This run uses the ASAP7 PDK with modified .lib files. The gates' delay, capacitance and power values were changed, so the results differ from those of the original ASAP7. The other PDK files (.lef, .gds, wire RC) are unchanged.

===== config.mk =====
export PLATFORM = asap7
export DESIGN_NAME = reg_dump_serializer
export DESIGN_NICKNAME = d
export VERILOG_FILES = /design/src/rtl/mips_debug_pkg.sv /design/src/rtl/reg_dump_serializer.sv
export SDC_FILE = /design/constraint.sdc
export NUM_CORES = 2
export LEC_CHECK = 0
export BC_NLDM_LIB_FILES = /design/modified/asap7sc7p5t_AO_RVT_FF_nldm_211120.lib /design/modified/asap7sc7p5t_INVBUF_RVT_FF_nldm_220122.lib /design/modified/asap7sc7p5t_OA_RVT_FF_nldm_211120.lib /design/modified/asap7sc7p5t_SIMPLE_RVT_FF_nldm_211120.lib /design/modified/asap7sc7p5t_SEQ_RVT_FF_nldm_220123.lib
export BUFFER_PORTS_ARGS = -buffer_cell BUFx4_ASAP7_75t_R
export CAP_MARGIN = 30
export CORE_ASPECT_RATIO = 0.7
export CORE_MARGIN = 2
export CORE_UTILIZATION = 57
export CORNER = BC
export CTS_CLUSTER_SIZE = 10
export DETAILED_ROUTE_END_ITERATION = 10
export PLACE_DENSITY = 0.78
export SETUP_SLACK_MARGIN = 20.0
export SYNTH_ARGS = -nofsm -noshare
export SYNTH_HDL_FRONTEND = slang
export SYNTH_SLANG_ARGS = --single-unit

===== constraint.sdc =====
# times in ps, capacitances in fF
create_clock -name clk -period 770 [get_ports clk]
set_input_delay 38.5 -clock clk [delete_from_list [all_inputs] [get_ports clk]]
set_output_delay 38.5 -clock clk [all_outputs]
set_load 2 [all_outputs]

===== src/rtl/mips_debug_pkg.sv =====
// Shared debug-path definitions: frame header byte, byte width and the
// serializer state encoding.
package mips_debug_pkg;

   localparam int                BYTE_W       = 8;
   localparam logic [BYTE_W-1:0] FRAME_HEADER = 8'hA5;

   typedef enum logic [2:0] {
      ST_IDLE     = 3'd0,
      ST_HEADER   = 3'd1,
      ST_PAYLOAD  = 3'd2,
      ST_CHECKSUM = 3'd3,
      ST_DONE     = 3'd4
   } state_t;

endpackage


===== src/rtl/reg_dump_serializer.sv =====
// Snapshots the flat register image on request and streams it as
// header, register bytes (reg 0 first, MSB first), 8-bit checksum.
module reg_dump_serializer
   import mips_debug_pkg::*;
#(
   parameter int SIZE          = 32,
   parameter int NUM_REGISTERS = 32
) (
   input  logic                          clk,
   input  logic                          rst,
   input  logic                          i_start,
   input  logic [SIZE*NUM_REGISTERS-1:0] i_registers_debug,
   output logic [BYTE_W-1:0]             o_tx_data,
   output logic                          o_tx_valid,
   input  logic                          i_tx_ready,
   output logic                          o_busy,
   output logic                          o_done
);

   localparam int BYTES_PER_REG = SIZE / BYTE_W;
   localparam int REG_IDX_W     = (NUM_REGISTERS > 1) ? $clog2(NUM_REGISTERS) : 1;
   localparam int BYTE_IDX_W    = (BYTES_PER_REG > 1) ? $clog2(BYTES_PER_REG) : 1;
   localparam logic [REG_IDX_W-1:0]  LAST_REG  = REG_IDX_W'(NUM_REGISTERS - 1);
   localparam logic [BYTE_IDX_W-1:0] LAST_BYTE = BYTE_IDX_W'(BYTES_PER_REG - 1);

   state_t                        state_q, state_d;
   logic [SIZE*NUM_REGISTERS-1:0] snapshot_q;
   logic [REG_IDX_W-1:0]          reg_idx_q;
   logic [BYTE_IDX_W-1:0]         byte_idx_q;
   logic [BYTE_W-1:0]             checksum_q;
   logic [SIZE-1:0]               cur_reg;
   logic [BYTE_W-1:0]             payload_byte;
   logic                          last_payload;
   logic                          accept;

   always_comb begin
      cur_reg      = snapshot_q[int'(reg_idx_q)*SIZE +: SIZE];
      payload_byte = cur_reg[SIZE-1-BYTE_W*int'(byte_idx_q) -: BYTE_W];
      last_payload = (reg_idx_q == LAST_REG) && (byte_idx_q == LAST_BYTE);
   end

   always_comb begin
      state_d    = state_q;
      o_tx_valid = 1'b0;
      o_tx_data  = '0;
      o_busy     = (state_q != ST_IDLE);
      o_done     = 1'b0;
      unique case (state_q)
         ST_IDLE: begin
            if (i_start) state_d = ST_HEADER;
         end
         ST_HEADER: begin
            o_tx_valid = 1'b1;
            o_tx_data  = FRAME_HEADER;
            if (i_tx_ready) state_d = ST_PAYLOAD;
         end
         ST_PAYLOAD: begin
            o_tx_valid = 1'b1;
            o_tx_data  = payload_byte;
            if (i_tx_ready && last_payload) state_d = ST_CHECKSUM;
         end
         ST_CHECKSUM: begin
            o_tx_valid = 1'b1;
            o_tx_data  = checksum_q;
            if (i_tx_ready) state_d = ST_DONE;
         end
         ST_DONE: begin
            o_done  = 1'b1;
            state_d = ST_IDLE;
         end
         default: state_d = ST_IDLE;
      endcase
   end

   assign accept = o_tx_valid && i_tx_ready;

   // Snapshot and counters only move on start in IDLE or on a payload transfer.
   always_ff @(posedge clk) begin
      if (rst) begin
         state_q    <= ST_IDLE;
         snapshot_q <= '0;
         reg_idx_q  <= '0;
         byte_idx_q <= '0;
         checksum_q <= '0;
      end else begin
         state_q <= state_d;
         if (state_q == ST_IDLE && i_start) begin
            snapshot_q <= i_registers_debug;
            reg_idx_q  <= '0;
            byte_idx_q <= '0;
            checksum_q <= '0;
         end else if (state_q == ST_PAYLOAD && accept) begin
            checksum_q <= checksum_q + payload_byte;
            if (byte_idx_q == LAST_BYTE) begin
               byte_idx_q <= '0;
               reg_idx_q  <= reg_idx_q + 1'b1;
            end else begin
               byte_idx_q <= byte_idx_q + 1'b1;
            end
         end
      end
   end

endmodule


===== asap7_excerpts/config.mk =====
# Some lines of asap7/config.mk
# The design's config.mk overrides what is set with ?=.
export DONT_USE_CELLS          = *x1p*_ASAP7* *xp*_ASAP7*
export DONT_USE_CELLS          += SDF* ICG*
export IO_PLACER_H             ?= M4
export IO_PLACER_V             ?= M5
export MIN_ROUTING_LAYER       ?= M2
export MIN_CLK_ROUTING_LAYER   ?= M4
export MAX_ROUTING_LAYER       ?= M7

===== asap7_excerpts/tech.lef =====
# Some lines of asap7/lef/asap7_tech_1x_201209.lef
LAYER M1
  TYPE ROUTING ;
  DIRECTION VERTICAL ;
  PITCH 0.036 ;
  WIDTH 0.018 ;
END M1
LAYER M2
  TYPE ROUTING ;
  DIRECTION HORIZONTAL ;
  WIDTH 0.018 ;
  PITCH 0.045 0.036 ;
END M2
LAYER M3
  TYPE ROUTING ;
  DIRECTION VERTICAL ;
  PITCH 0.036 ;
  WIDTH 0.018 ;
END M3
LAYER M4
  TYPE ROUTING ;
  DIRECTION HORIZONTAL ;
  PITCH 0.048 ;
  WIDTH 0.024 ;
END M4
LAYER M5
  TYPE ROUTING ;
  DIRECTION VERTICAL ;
  PITCH 0.048 ;
  WIDTH 0.024 ;
END M5
LAYER M6
  TYPE ROUTING ;
  DIRECTION HORIZONTAL ;
  PITCH 0.064 ;
  WIDTH 0.032 ;
END M6
LAYER M7
  TYPE ROUTING ;
  DIRECTION VERTICAL ;
  PITCH 0.064 ;
  WIDTH 0.032 ;
  TYPE ROUTING ;
  DIRECTION VERTICAL ;
END M7
# Some lines of asap7/lef/asap7sc7p5t_28_R_1x_220121a.lef
SITE asap7sc7p5t
  CLASS CORE ;
  SIZE 0.054 BY 0.270 ;
END asap7sc7p5t

===== asap7_excerpts/setRC.tcl =====
# Some lines of asap7/setRC.tcl
# kohm/um and fF/um, for estimates until the routed wires are extracted.
set_layer_rc -layer M2 -resistance 4.62311E-02 -capacitance 1.84542E-01
set_layer_rc -layer M3 -resistance 3.63251E-02 -capacitance 1.53955E-01
set_layer_rc -layer M4 -resistance 2.03083E-02 -capacitance 1.89434E-01
set_layer_rc -layer M5 -resistance 1.93005E-02 -capacitance 1.71593E-01
set_layer_rc -layer M6 -resistance 1.18619E-02 -capacitance 1.76146E-01
set_layer_rc -layer M7 -resistance 1.25311E-02 -capacitance 1.47030E-01
set_wire_rc -signal -resistance 3.23151E-02 -capacitance 1.73323E-01
set_wire_rc -clock -resistance 5.13971E-02 -capacitance 1.44549E-01

===== asap7_excerpts/modified/cells.lib =====
/* modified .lib (not the original values) */
/* Excerpt of the modified library that the flow read. Cells: for some kinds of gate, the type with
   the most total area after synthesis. It also covers part of the worst setup path after layout.
   Delay tables are given for some arcs of that path, cut to the rows and columns near its slews and
   loads. Where several tables fit an arc's edges, the slowest sets its delay; tables that set no
   delay on this path are left out. Further tables are examples, with their first few index points
   only. Units and nominal conditions, the same in each file, are given once. Everything else is
   left out. */
/* /design/modified/asap7sc7p5t_AO_RVT_FF_nldm_211120.lib (modified) */
library (asap7sc7p5t_AO_RVT_FF_nldm_211120) {
  delay_model : table_lookup;
  capacitive_load_unit (1,ff);
  leakage_power_unit : "1pW";
  time_unit : "1ps";
  voltage_unit : "1V";
  nom_voltage : 0.77;
  lu_table_template (delay_template_7x7_x1) {
    variable_1 : input_net_transition;
    variable_2 : total_output_net_capacitance;
  }
  cell (AO21x1_ASAP7_75t_R) {
    area : 0.08748;
    leakage_power () {
      value : 109.08;
    }
    pin (Y) {
      direction : output;
      function : "(A1 * A2) + (B)";
      max_capacitance : 46.08;
      timing () {
        related_pin : "A2";
        timing_sense : positive_unate;
        timing_type : combinational;
        cell_fall (delay_template_7x7_x1) {
          index_1 ("20, 40");
          index_2 ("0.72, 1.44");
          values ( \
            "23.7876, 26.7696", \
            "28.7916, 31.8591" \
          );
        }
      }
    }
    pin (A1) {
      direction : input;
      capacitance : 0.837011;
    }
    pin (A2) {
      direction : input;
      capacitance : 0.856134;
    }
    pin (B) {
      direction : input;
      capacitance : 0.856525;
    }
  }
}
/* /design/modified/asap7sc7p5t_INVBUF_RVT_FF_nldm_220122.lib (modified) */
library (asap7sc7p5t_INVBUF_RVT_FF_nldm_211120) {
  lu_table_template (delay_template_7x7_x1) {
    variable_1 : input_net_transition;
    variable_2 : total_output_net_capacitance;
  }
  cell (BUFx2_ASAP7_75t_R) {
    area : 0.0729;
    leakage_power () {
      value : 116.551;
    }
    pin (Y) {
      direction : output;
      function : "A";
      max_capacitance : 92.16;
    }
    pin (A) {
      direction : input;
      capacitance : 0.669369;
    }
  }
  cell (BUFx4_ASAP7_75t_R) {
    area : 0.10206;
    pin (Y) {
      direction : output;
      function : "A";
      max_capacitance : 184.32;
      timing () {
        related_pin : "A";
        timing_sense : positive_unate;
        timing_type : combinational;
        cell_fall (delay_template_7x7_x1) {
          index_1 ("10, 20");
          index_2 ("2.88, 5.76");
          values ( \
            "29.8612, 33.6749", \
            "34.9257, 38.717" \
          );
        }
      }
    }
    pin (A) {
      direction : input;
      capacitance : 0.675081;
    }
  }
  cell (INVx1_ASAP7_75t_R) {
    area : 0.04374;
    leakage_power () {
      value : 63.2754;
    }
    pin (Y) {
      direction : output;
      function : "!A";
      max_capacitance : 46.08;
      timing () {
        related_pin : "A";
        timing_sense : negative_unate;
        timing_type : combinational;
        cell_rise (delay_template_7x7_x1) {
          index_1 ("5, 10");
          index_2 ("0.72, 1.44");
          values ( \
            "6.02323, 8.31348", \
            "7.73729, 10.2637" \
          );
        }
      }
    }
    pin (A) {
      direction : input;
      capacitance : 0.752088;
    }
  }
}
/* /design/modified/asap7sc7p5t_OA_RVT_FF_nldm_211120.lib (modified) */
library (asap7sc7p5t_OA_RVT_FF_nldm_211120) {
  lu_table_template (delay_template_7x7_x1) {
    variable_1 : input_net_transition;
    variable_2 : total_output_net_capacitance;
  }
  power_lut_template (power_template_7x7_x1) {
    variable_1 : input_transition_time;
    variable_2 : total_output_net_capacitance;
  }
  cell (OA211x2_ASAP7_75t_R) {
    area : 0.11664;
    leakage_power () {
      value : 125.252;
    }
    pin (Y) {
      direction : output;
      function : "(A1 * B * C) + (A2 * B * C)";
      max_capacitance : 92.16;
      timing () {
        related_pin : "C";
        timing_sense : positive_unate;
        timing_type : combinational;
        when : "(A1 * A2 * B)";
        cell_fall (delay_template_7x7_x1) {
          index_1 ("10, 20, 40, 80");
          index_2 ("1.44, 2.88");
          values ( \
            "31.8244, 35.063", \
            "35.4659, 38.71", \
            "43.3411, 46.5874", \
            "56.7266, 60.1805" \
          );
        }
      }
      internal_power () {
        related_pin : "C";
        when : "(!A1 * A2 * B)";
        rise_power (power_template_7x7_x1) {
          index_1 ("5, 10");
          index_2 ("1.44, 2.88");
          values ( \
            "0.162054, 0.16629", \
            "0.160551, 0.164644" \
          );
        }
      }
    }
    pin (A1) {
      direction : input;
      capacitance : 0.573636;
    }
    pin (A2) {
      direction : input;
      capacitance : 0.604644;
    }
    pin (B) {
      direction : input;
      capacitance : 0.463238;
    }
    pin (C) {
      direction : input;
      capacitance : 0.474097;
    }
  }
}
/* /design/modified/asap7sc7p5t_SIMPLE_RVT_FF_nldm_211120.lib (modified) */
library (asap7sc7p5t_SIMPLE_RVT_FF_nldm_250407) {
  lu_table_template (delay_template_7x7) {
    variable_1 : input_net_transition;
    variable_2 : total_output_net_capacitance;
  }
  power_lut_template (power_template_7x7) {
    variable_1 : input_transition_time;
    variable_2 : total_output_net_capacitance;
  }
  cell (AND2x2_ASAP7_75t_R) {
    area : 0.08748;
    cell_leakage_power : 120.634;
    leakage_power () {
      value : 120.634;
    }
    pin (Y) {
      direction : output;
      function : "(A * B)";
      max_capacitance : 92.16;
    }
    pin (A) {
      direction : input;
      capacitance : 0.62208;
    }
    pin (B) {
      direction : input;
      capacitance : 0.634712;
    }
  }
  cell (AND3x1_ASAP7_75t_R) {
    area : 0.08748;
    pin (Y) {
      direction : output;
      function : "(A * B * C)";
      max_capacitance : 46.08;
      timing () {
        related_pin : "B";
        timing_sense : positive_unate;
        timing_type : combinational;
        cell_fall (delay_template_7x7) {
          index_1 ("5, 10, 20");
          index_2 ("1.44, 2.88");
          values ( \
            "14.4286, 18.3887", \
            "16.2974, 20.2661", \
            "19.3681, 23.3848" \
          );
        }
      }
    }
    pin (A) {
      direction : input;
      capacitance : 0.718654;
    }
    pin (B) {
      direction : input;
      capacitance : 0.673692;
    }
    pin (C) {
      direction : input;
      capacitance : 0.709959;
    }
  }
  cell (MAJx2_ASAP7_75t_R) {
    area : 0.13122;
    cell_leakage_power : 149.593;
    leakage_power () {
      value : 149.593;
    }
    pin (Y) {
      direction : output;
      function : "(A * B) + (A * C) + (B * C)";
      max_capacitance : 92.16;
      timing () {
        related_pin : "A";
        timing_sense : positive_unate;
        timing_type : combinational;
        cell_rise (delay_template_7x7) {
          index_1 ("5, 10, 20");
          index_2 ("1.44, 2.88");
          values ( \
            "30.1424, 34.8059", \
            "32.7622, 37.4184", \
            "37.9444, 42.5867" \
          );
        }
      }
    }
    pin (A) {
      direction : input;
      capacitance : 0.831712;
    }
    pin (B) {
      direction : input;
      capacitance : 1.57588;
    }
    pin (C) {
      direction : input;
      capacitance : 1.3571;
    }
  }
  cell (NAND2x1_ASAP7_75t_R) {
    area : 0.08748;
    cell_leakage_power : 100.041;
    leakage_power () {
      value : 100.041;
    }
    pin (Y) {
      direction : output;
      function : "(!A) + (!B)";
      max_capacitance : 46.08;
      timing () {
        related_pin : "A";
        timing_sense : negative_unate;
        timing_type : combinational;
        cell_fall (delay_template_7x7) {
          index_1 ("20, 40, 80, 160");
          index_2 ("0.72, 1.44");
          values ( \
            "12.8207, 16.0478", \
            "15.0263, 19.1374", \
            "16.721, 22.2874", \
            "16.1424, 24.0099" \
          );
        }
      }
      internal_power () {
        related_pin : "B";
        rise_power (power_template_7x7) {
          index_1 ("5, 10");
          index_2 ("0.72, 1.44, 2.88");
          values ( \
            "0.173525, 0.189719, 0.204536", \
            "0.158265, 0.172315, 0.188657" \
          );
        }
      }
    }
    pin (A) {
      direction : input;
      capacitance : 1.49978;
    }
    pin (B) {
      direction : input;
      capacitance : 1.50196;
    }
  }
  cell (NOR2x1_ASAP7_75t_R) {
    area : 0.08748;
    cell_leakage_power : 85.7823;
    leakage_power () {
      value : 85.7823;
    }
    pin (Y) {
      direction : output;
      function : "(!A * !B)";
      max_capacitance : 46.08;
      timing () {
        related_pin : "A";
        timing_sense : negative_unate;
        timing_type : combinational;
        cell_rise (delay_template_7x7) {
          index_1 ("5, 10, 20");
          index_2 ("0.72, 1.44");
          values ( \
            "10.5026, 13.4267", \
            "12.3891, 15.4065", \
            "14.8195, 18.4171" \
          );
        }
      }
    }
    pin (A) {
      direction : input;
      capacitance : 1.20928;
    }
    pin (B) {
      direction : input;
      capacitance : 1.22565;
    }
  }
  cell (OR2x2_ASAP7_75t_R) {
    area : 0.08748;
    cell_leakage_power : 118.547;
    leakage_power () {
      value : 118.547;
    }
    pin (Y) {
      direction : output;
      function : "(A) + (B)";
      max_capacitance : 92.16;
    }
    pin (A) {
      direction : input;
      capacitance : 0.620049;
    }
    pin (B) {
      direction : input;
      capacitance : 0.617805;
    }
  }
  cell (OR3x2_ASAP7_75t_R) {
    area : 0.10206;
    pin (Y) {
      direction : output;
      function : "(A) + (B) + (C)";
      max_capacitance : 92.16;
      timing () {
        related_pin : "A";
        timing_sense : positive_unate;
        timing_type : combinational;
        cell_fall (delay_template_7x7) {
          index_1 ("10, 20, 40");
          index_2 ("2.88, 5.76, 11.52");
          values ( \
            "42.1823, 49.6073, 62.0607", \
            "46.648, 54.0611, 66.5013", \
            "55.3362, 62.7727, 75.2184" \
          );
        }
      }
    }
    pin (A) {
      direction : input;
      capacitance : 0.706937;
    }
    pin (B) {
      direction : input;
      capacitance : 0.662185;
    }
    pin (C) {
      direction : input;
      capacitance : 0.694881;
    }
  }
  cell (XNOR2x2_ASAP7_75t_R) {
    area : 0.16038;
    cell_leakage_power : 199.131;
    leakage_power () {
      value : 199.131;
    }
    pin (Y) {
      direction : output;
      function : "(A * B) + (!A * !B)";
      max_capacitance : 92.16;
      timing () {
        related_pin : "A";
        timing_sense : non_unate;
        timing_type : combinational;
        cell_rise (delay_template_7x7) {
          index_1 ("5, 10");
          index_2 ("1.44, 2.88, 5.76");
          values ( \
            "27.1632, 30.1335, 35.4663", \
            "28.6768, 31.6542, 36.9816" \
          );
        }
      }
    }
    pin (A) {
      direction : input;
      capacitance : 1.22293;
    }
    pin (B) {
      direction : input;
      capacitance : 1.1462;
    }
  }
}
/* /design/modified/asap7sc7p5t_SEQ_RVT_FF_nldm_220123.lib (modified) */
library (asap7sc7p5t_SEQ_RVT_FF_nldm_220123) {
  lu_table_template (delay_template_7x7) {
    variable_1 : input_net_transition;
    variable_2 : total_output_net_capacitance;
  }
  power_lut_template (passive_power_template_7x1) {
    variable_1 : input_transition_time;
  }
  cell (DFFHQNx1_ASAP7_75t_R) {
    area : 0.2916;
    leakage_power () {
      value : 189.879;
    }
    pin (QN) {
      direction : output;
      function : "IQN";
      max_capacitance : 46.08;
    }
    pin (CLK) {
      direction : input;
      capacitance : 0.657733;
      internal_power () {
        when : "(!D * !QN)";
        fall_power (passive_power_template_7x1) {
          index_1 ("5, 10, 20");
          values ( \
            "0.678842, 0.673363, 0.668486" \
          );
        }
      }
    }
    pin (D) {
      direction : input;
      capacitance : 0.782901;
    }
    ff (IQN,IQNN) {
      clocked_on : "CLK";
      next_state : "!D";
    }
  }
  cell (DFFHQNx3_ASAP7_75t_R) {
    area : 0.32076;
    pin (QN) {
      direction : output;
      function : "IQN";
      max_capacitance : 92.16;
      timing () {
        related_pin : "CLK";
        timing_sense : non_unate;
        timing_type : rising_edge;
        cell_rise (delay_template_7x7) {
          index_1 ("5, 10, 20");
          index_2 ("1.44, 2.88, 5.76, 11.52");
          values ( \
            "61.3474, 65.6661, 72.6767, 83.9699", \
            "63.5204, 67.8487, 74.8661, 86.1286", \
            "67.1328, 71.4468, 78.4551, 89.7405" \
          );
        }
      }
    }
    pin (CLK) {
      direction : input;
      capacitance : 0.657939;
    }
    pin (D) {
      direction : input;
      capacitance : 0.783268;
    }
    ff (IQN,IQNN) {
      clocked_on : "CLK";
      next_state : "!D";
    }
  }
}

The following results are with the modified .lib, not the original.
### Use of the excerpt's cells after synthesis

Cells by type
* DFFHQNx1: number 1042, total area 303.847 um^2
* OA211x2: number 1421, total area 165.745 um^2
* NAND2x1: number 986, total area 86.255 um^2
* OR2x2: number 418, total area 36.567 um^2
* BUFx2: number 491, total area 35.794 um^2
* AO21x1: number 255, total area 22.307 um^2
* INVx1: number 431, total area 18.852 um^2
* AND2x2: number 129, total area 11.285 um^2
* NOR2x1: number 68, total area 5.949 um^2
* AND3x1: number 48, total area 4.199 um^2
* XNOR2x2: number 9, total area 1.443 um^2
* MAJx2: number 3, total area 0.394 um^2
* other types (27): number 371, total area 40.970 um^2
* all cells: number 5672, total area 733.607 um^2

### Worst setup path after layout, arc by arc

Loads are pin plus wire capacitance. Wire resistance can move a delay away from a plain table lookup.

* kind: register to output
* launch clock arrival: 127.0 ps

Arc by arc
* DFFHQNx3: pins CLK -> QN, transitions rise -> rise, input wire delay 0.0 ps, slew at the input 16.2 ps, load 5.33 fF, arc delay 76.0 ps, output arrival 203.0 ps
* BUFx6f: pins A -> Y, transitions rise -> rise, input wire delay 0.2 ps, slew at the input 36.3 ps, load 18.50 fF, arc delay 36.4 ps, output arrival 239.7 ps
* BUFx6f: pins A -> Y, transitions rise -> rise, input wire delay 1.7 ps, slew at the input 35.9 ps, load 61.63 fF, arc delay 48.7 ps, output arrival 290.1 ps
* BUFx6f: pins A -> Y, transitions rise -> rise, input wire delay 36.4 ps, slew at the input 152.2 ps, load 19.43 fF, arc delay 52.3 ps, output arrival 378.8 ps
* NAND2x1: pins A -> Y, transitions rise -> fall, input wire delay 5.6 ps, slew at the input 43.3 ps, load 0.58 fF, arc delay 14.3 ps, output arrival 398.7 ps
* OA211x2: pins B -> Y, transitions fall -> fall, input wire delay 0.0 ps, slew at the input 19.7 ps, load 1.04 fF, arc delay 32.6 ps, output arrival 431.4 ps
* OR3x1: pins C -> Y, transitions fall -> fall, input wire delay 0.1 ps, slew at the input 14.1 ps, load 1.66 fF, arc delay 38.4 ps, output arrival 469.9 ps
* OA211x2: pins C -> Y, transitions fall -> fall, input wire delay 0.3 ps, slew at the input 25.0 ps, load 1.43 fF, arc delay 37.4 ps, output arrival 507.6 ps
* OR3x1: pins C -> Y, transitions fall -> fall, input wire delay 0.2 ps, slew at the input 16.1 ps, load 1.28 fF, arc delay 37.0 ps, output arrival 544.8 ps
* AND4x1: pins C -> Y, transitions fall -> fall, input wire delay 0.2 ps, slew at the input 19.0 ps, load 2.85 fF, arc delay 23.9 ps, output arrival 568.9 ps
* OR3x2: pins A -> Y, transitions fall -> fall, input wire delay 0.3 ps, slew at the input 20.6 ps, load 6.73 fF, arc delay 55.9 ps, output arrival 625.1 ps
* AO21x1: pins A2 -> Y, transitions fall -> fall, input wire delay 1.3 ps, slew at the input 38.5 ps, load 0.99 fF, arc delay 29.5 ps, output arrival 655.9 ps
* AND3x1: pins B -> Y, transitions fall -> fall, input wire delay 0.1 ps, slew at the input 13.8 ps, load 2.28 fF, arc delay 19.5 ps, output arrival 675.6 ps
* BUFx4: pins A -> Y, transitions fall -> fall, input wire delay 0.7 ps, slew at the input 17.7 ps, load 3.91 fF, arc delay 34.8 ps, output arrival 711.0 ps

* data arrival time: 712.1 ps
* data required time: 731.5 ps
* slack: 19.4 ps

The following results are with the modified .lib, not the original.
==> summary.md <==
| Metric | Value |
|---|---|
| Clk_skew | 19.4 ps |
| Crit path required time | 732 ps |
| CP Max Fanout | 52 |
| Total negative slack | 0 ps |
| M4 WL | 6110 um |
| DRC Markers | 0 |
| Maximum VDD drop | 0.00404 V |
| Most used DFF post-synth | DFFHQNx1 |
| Hold_ws | -13.5 ps |
| Slew Limit Fails | 75 |
| Final hold viol count | 288 |
| Syn-to-layout area delta | 48.5% |
| Worst reg2reg setup slack | 47 ps |
| Total GRT Usage | 0.198 |
| Setup Buffers After CTS | 0 |
| Die width | 46.9 um |
| Die H | 34.0 um |
| Core area | 1270 sq um |
| Power Dens Cells | 6620 nW/um^2 |
| Nets | 10,400 |
| Clk pin slew, worst setup/hold paths | 16 ps |
| Largest net degree at the start of global routing | 190 |
| N_diodes | 0 |
| Total routed wirelength | 34,000 um |
| Sequential fraction of the synthesis area | 0.414 |
| Setup CP Type | flop to output port |
| Design Power | 7.22 mW |
| Yosys cell types | 39 |
| Die Area | 1590 sq um |
| Global-route wire length before repair | 38,400 um |
| Vias in the first global route | 59,400 |
| Share of post-route cells with drive strength above 1 | 0.671 |
| WL M3 | 16,000 um |
| Status | finished with violations |
| Clock Tree Buf Depth | 3 |
| Min-Delay Path Class | input port to flop |
| Static leakage | 961 nW |
| 1st-pass router iterations | 5 |
| RSZ-0062 raised after global routing | no |
| Final min period | 751 ps |
| Clock latency on the worst-skew pair | 140 ps |
| Max Cap Violations | 0 |
| I/O Buffers | 1,038 |
| Dpl hpwl | 19,600 um |
| Slew HR | -0.169 |
| CP endpoint kind | output port |
| Placed cell count | 6,562 |
| Clock sinks | 1,042 |
| Fin crit share | 0.975 |
| Root Buffer | BUFx16f |
| Syn_nets | 6,701 |
| Cells after synthesis | 5,672 |
| Drt initial violations | 2,863 |
| Failing checks | hold timing, slew limit |
| CP arrival | 712 ps |
| Wire per inst | 3.53 um |
| FFs w/ async S/R, synth | 0 |
| Final setup vio count | 0 |
| Warnings, synthesis | 1 |
| Syn_area_per_cell | 0.129 sq um |
| Mapped Area | 734 sq um |
| IO Pins | 1,039 |
| DR vias | 81,400 |
| Crit start category | flop |
| CTS Buf Count | 114 |
| Via density | 8.44 |
| Yosys reg bits | 1,042 |
| Rows | 110 |
| Least-Margin Pin Slew | 374 ps |
| ANT nets after route | 0 |
| Routability congestion estimate | 0.693 |
| DRT M2 WL | 8540 um |
| CTS tree | built |
| Htree depth | 3 |
| Final non-filler cell total | 9,646 |
| Initial Utilization | 0.577 |
| Fmax | 1330 MHz |
| Remaining Overflow, GRT | 0 |
-- cell usage in the layout, fill, tap and decap left out, types with 2 or more instances in the layout --
master / n
AOI22x1: 5
AO221x1: 10
AOI211x1: 8
MAJx2: 3
INVx1: 426
OR3x1: 121
DFFHQNx1: 1038
CKINVDCx16: 3
OR4x1: 21
BUFx4: 1039
AOI221x1: 5
OA21x2: 36
BUFx24: 106
AO32x1: 3
OR5x1: 11
BUFx6f: 64
AND4x1: 6
NAND2x1: 985
AO22x1: 27
NOR2x1: 67
AOI21x1: 9
AND3x1: 48
AO33x2: 3
NOR3x1: 3
BUFx2: 2961
INVx2: 3
OR2x2: 418
OA211x2: 1421
BUFx16f: 11
DFFHQNx3: 3
OAI21x1: 28
AO21x1: 255
INVx3: 2
OA33x2: 10
XNOR2x2: 9
BUFx3: 56
AND2x2: 128
-- metal layers --
| layer | share of wire | global-route usage | vias to the layer above |
|---|---|---|---|
| M1 | - | - | 27000 |
| M4 | 0.18 | 0.109 | 2309 |
| M6 | 0.0034 | 0.00205 | 6 |
| M5 | 0.096 | 0.0848 | 85 |
| M7 | 0.00047 | 0 | - |
| M2 | 0.25 | 0.401 | 41300 |
| M3 | 0.47 | 0.380 | 10600 |
-- worst max-delay path, stage by stage (launching register included) --
cell      delay, ps
DFFHQNx3         76
BUFx6f           36
BUFx6f           49
BUFx6f           52
NAND2x1          14
OA211x2          33
OR3x1            38
OA211x2          37
OR3x1            37
AND4x1           24
OR3x2            56
AO21x1           30
AND3x1           20
BUFx4            35
-- power breakdown --
group          leakage (nW)  internal [mW]  total [mW]  switching [mW]
clock network          72.6           1.76        2.87            1.10
registers               212           2.27        2.53           0.253
logic                   677          0.904        1.82           0.915
total                   961           4.94        7.22            2.27
-- flip-flops by register name, indices dropped and copies added (netlist names) --
name and flops:
byte_idx_q 2, checksum_q 8, state_q 3, reg_idx_q 5
snapshot_q 1024
-- area by class of cell --
class                   count  area [sq um]
clock buffers             127          50.1
clock inverters             7          2.76
fillers                  4020           183
inverters                 431          19.0
multi-input cells        3651           369
flip-flops and latches   1042           304
well taps                 276          8.05
repair buffers           4112           336
-- repair_timing --
action                                  CTS  global route
hold buffers                           1341          1608
pin swaps                                 0             1
resized for setup                         2            14
endpoints found under the hold margin  1032          1028
setup endpoints to repair                 2             3
-- synthesized netlist by cell type (2+ instances only) --
master / n / area [sq um]
NOR3x1: 3 / 0.481
OA21x2: 36 / 3.67
AO22x1: 27 / 3.54
NAND2x1: 986 / 86.3
AND4x1: 6 / 0.612
DFFHQNx1: 1042 / 304
BUFx2: 491 / 35.8
BUFx4f: 12 / 1.40
AO221x1: 10 / 1.46
AND3x1: 48 / 4.20
AOI211x1: 8 / 1.40
XNOR2x2: 9 / 1.44
AND2x2: 129 / 11.3
BUFx3: 35 / 3.06
NOR2x1: 68 / 5.95
BUFx6f: 8 / 1.17
OR4x1: 21 / 2.14
OR3x1: 122 / 10.7
AO21x1: 255 / 22.3
OAI21x1: 28 / 3.27
OR2x2: 418 / 36.6
AOI22x1: 5 / 0.729
AO32x1: 3 / 0.350
AOI21x1: 9 / 1.05
OR5x1: 11 / 1.28
AO33x2: 3 / 0.437
INVx1: 431 / 18.9
MAJx2: 3 / 0.394
BUFx12f: 2 / 0.525
OA33x2: 10 / 1.46
OA211x2: 1421 / 166
AOI221x1: 5 / 1.02
-- final timing paths --
kind              depth (start not counted)              startpoint         endpoint
hold reg to reg                           2         snapshot_q[546]  snapshot_q[546]
setup / recovery                         13            reg_idx_q[0]     o_tx_data[5]
hold / removal                            5  i_registers_debug[661]  snapshot_q[661]
setup reg to reg                         17            reg_idx_q[0]    checksum_q[6]
-- stage by stage --
step | setup slack, ps | instance area [sq um] | hold WS (ps) | util
finish | 19.4 | 1090 | -13.5 | 0.856
detailed placement | 74.3 | 821 | 65.7 | 0.645
CTS | 12.9 | 971 | -71.1 | 0.764
floorplan | 150 | 734 | 37.0 | -
global route | 9.72 | 1090 | -12.4 | 0.856
global placement | 76.1 | 820 | 65.5 | 0.645
-- cells by family (layout without fill, tap and decap cells) --
| kind of cell | after synthesis | count (layout) | synth area share |
|---|---|---|---|
| simple gates | 1814 | 1814 | 0.218 |
| buf+inv | 979 | 4677 | 0.0829 |
| fa+ha+maj | 4 | 4 | 0.000815 |
| compound gates | 1824 | 1824 | 0.282 |
| flops | 1042 | 1042 | 0.414 |
| xor+xnor | 9 | 9 | 0.00197 |
Note: power is estimated with default switching activity, not from simulation.
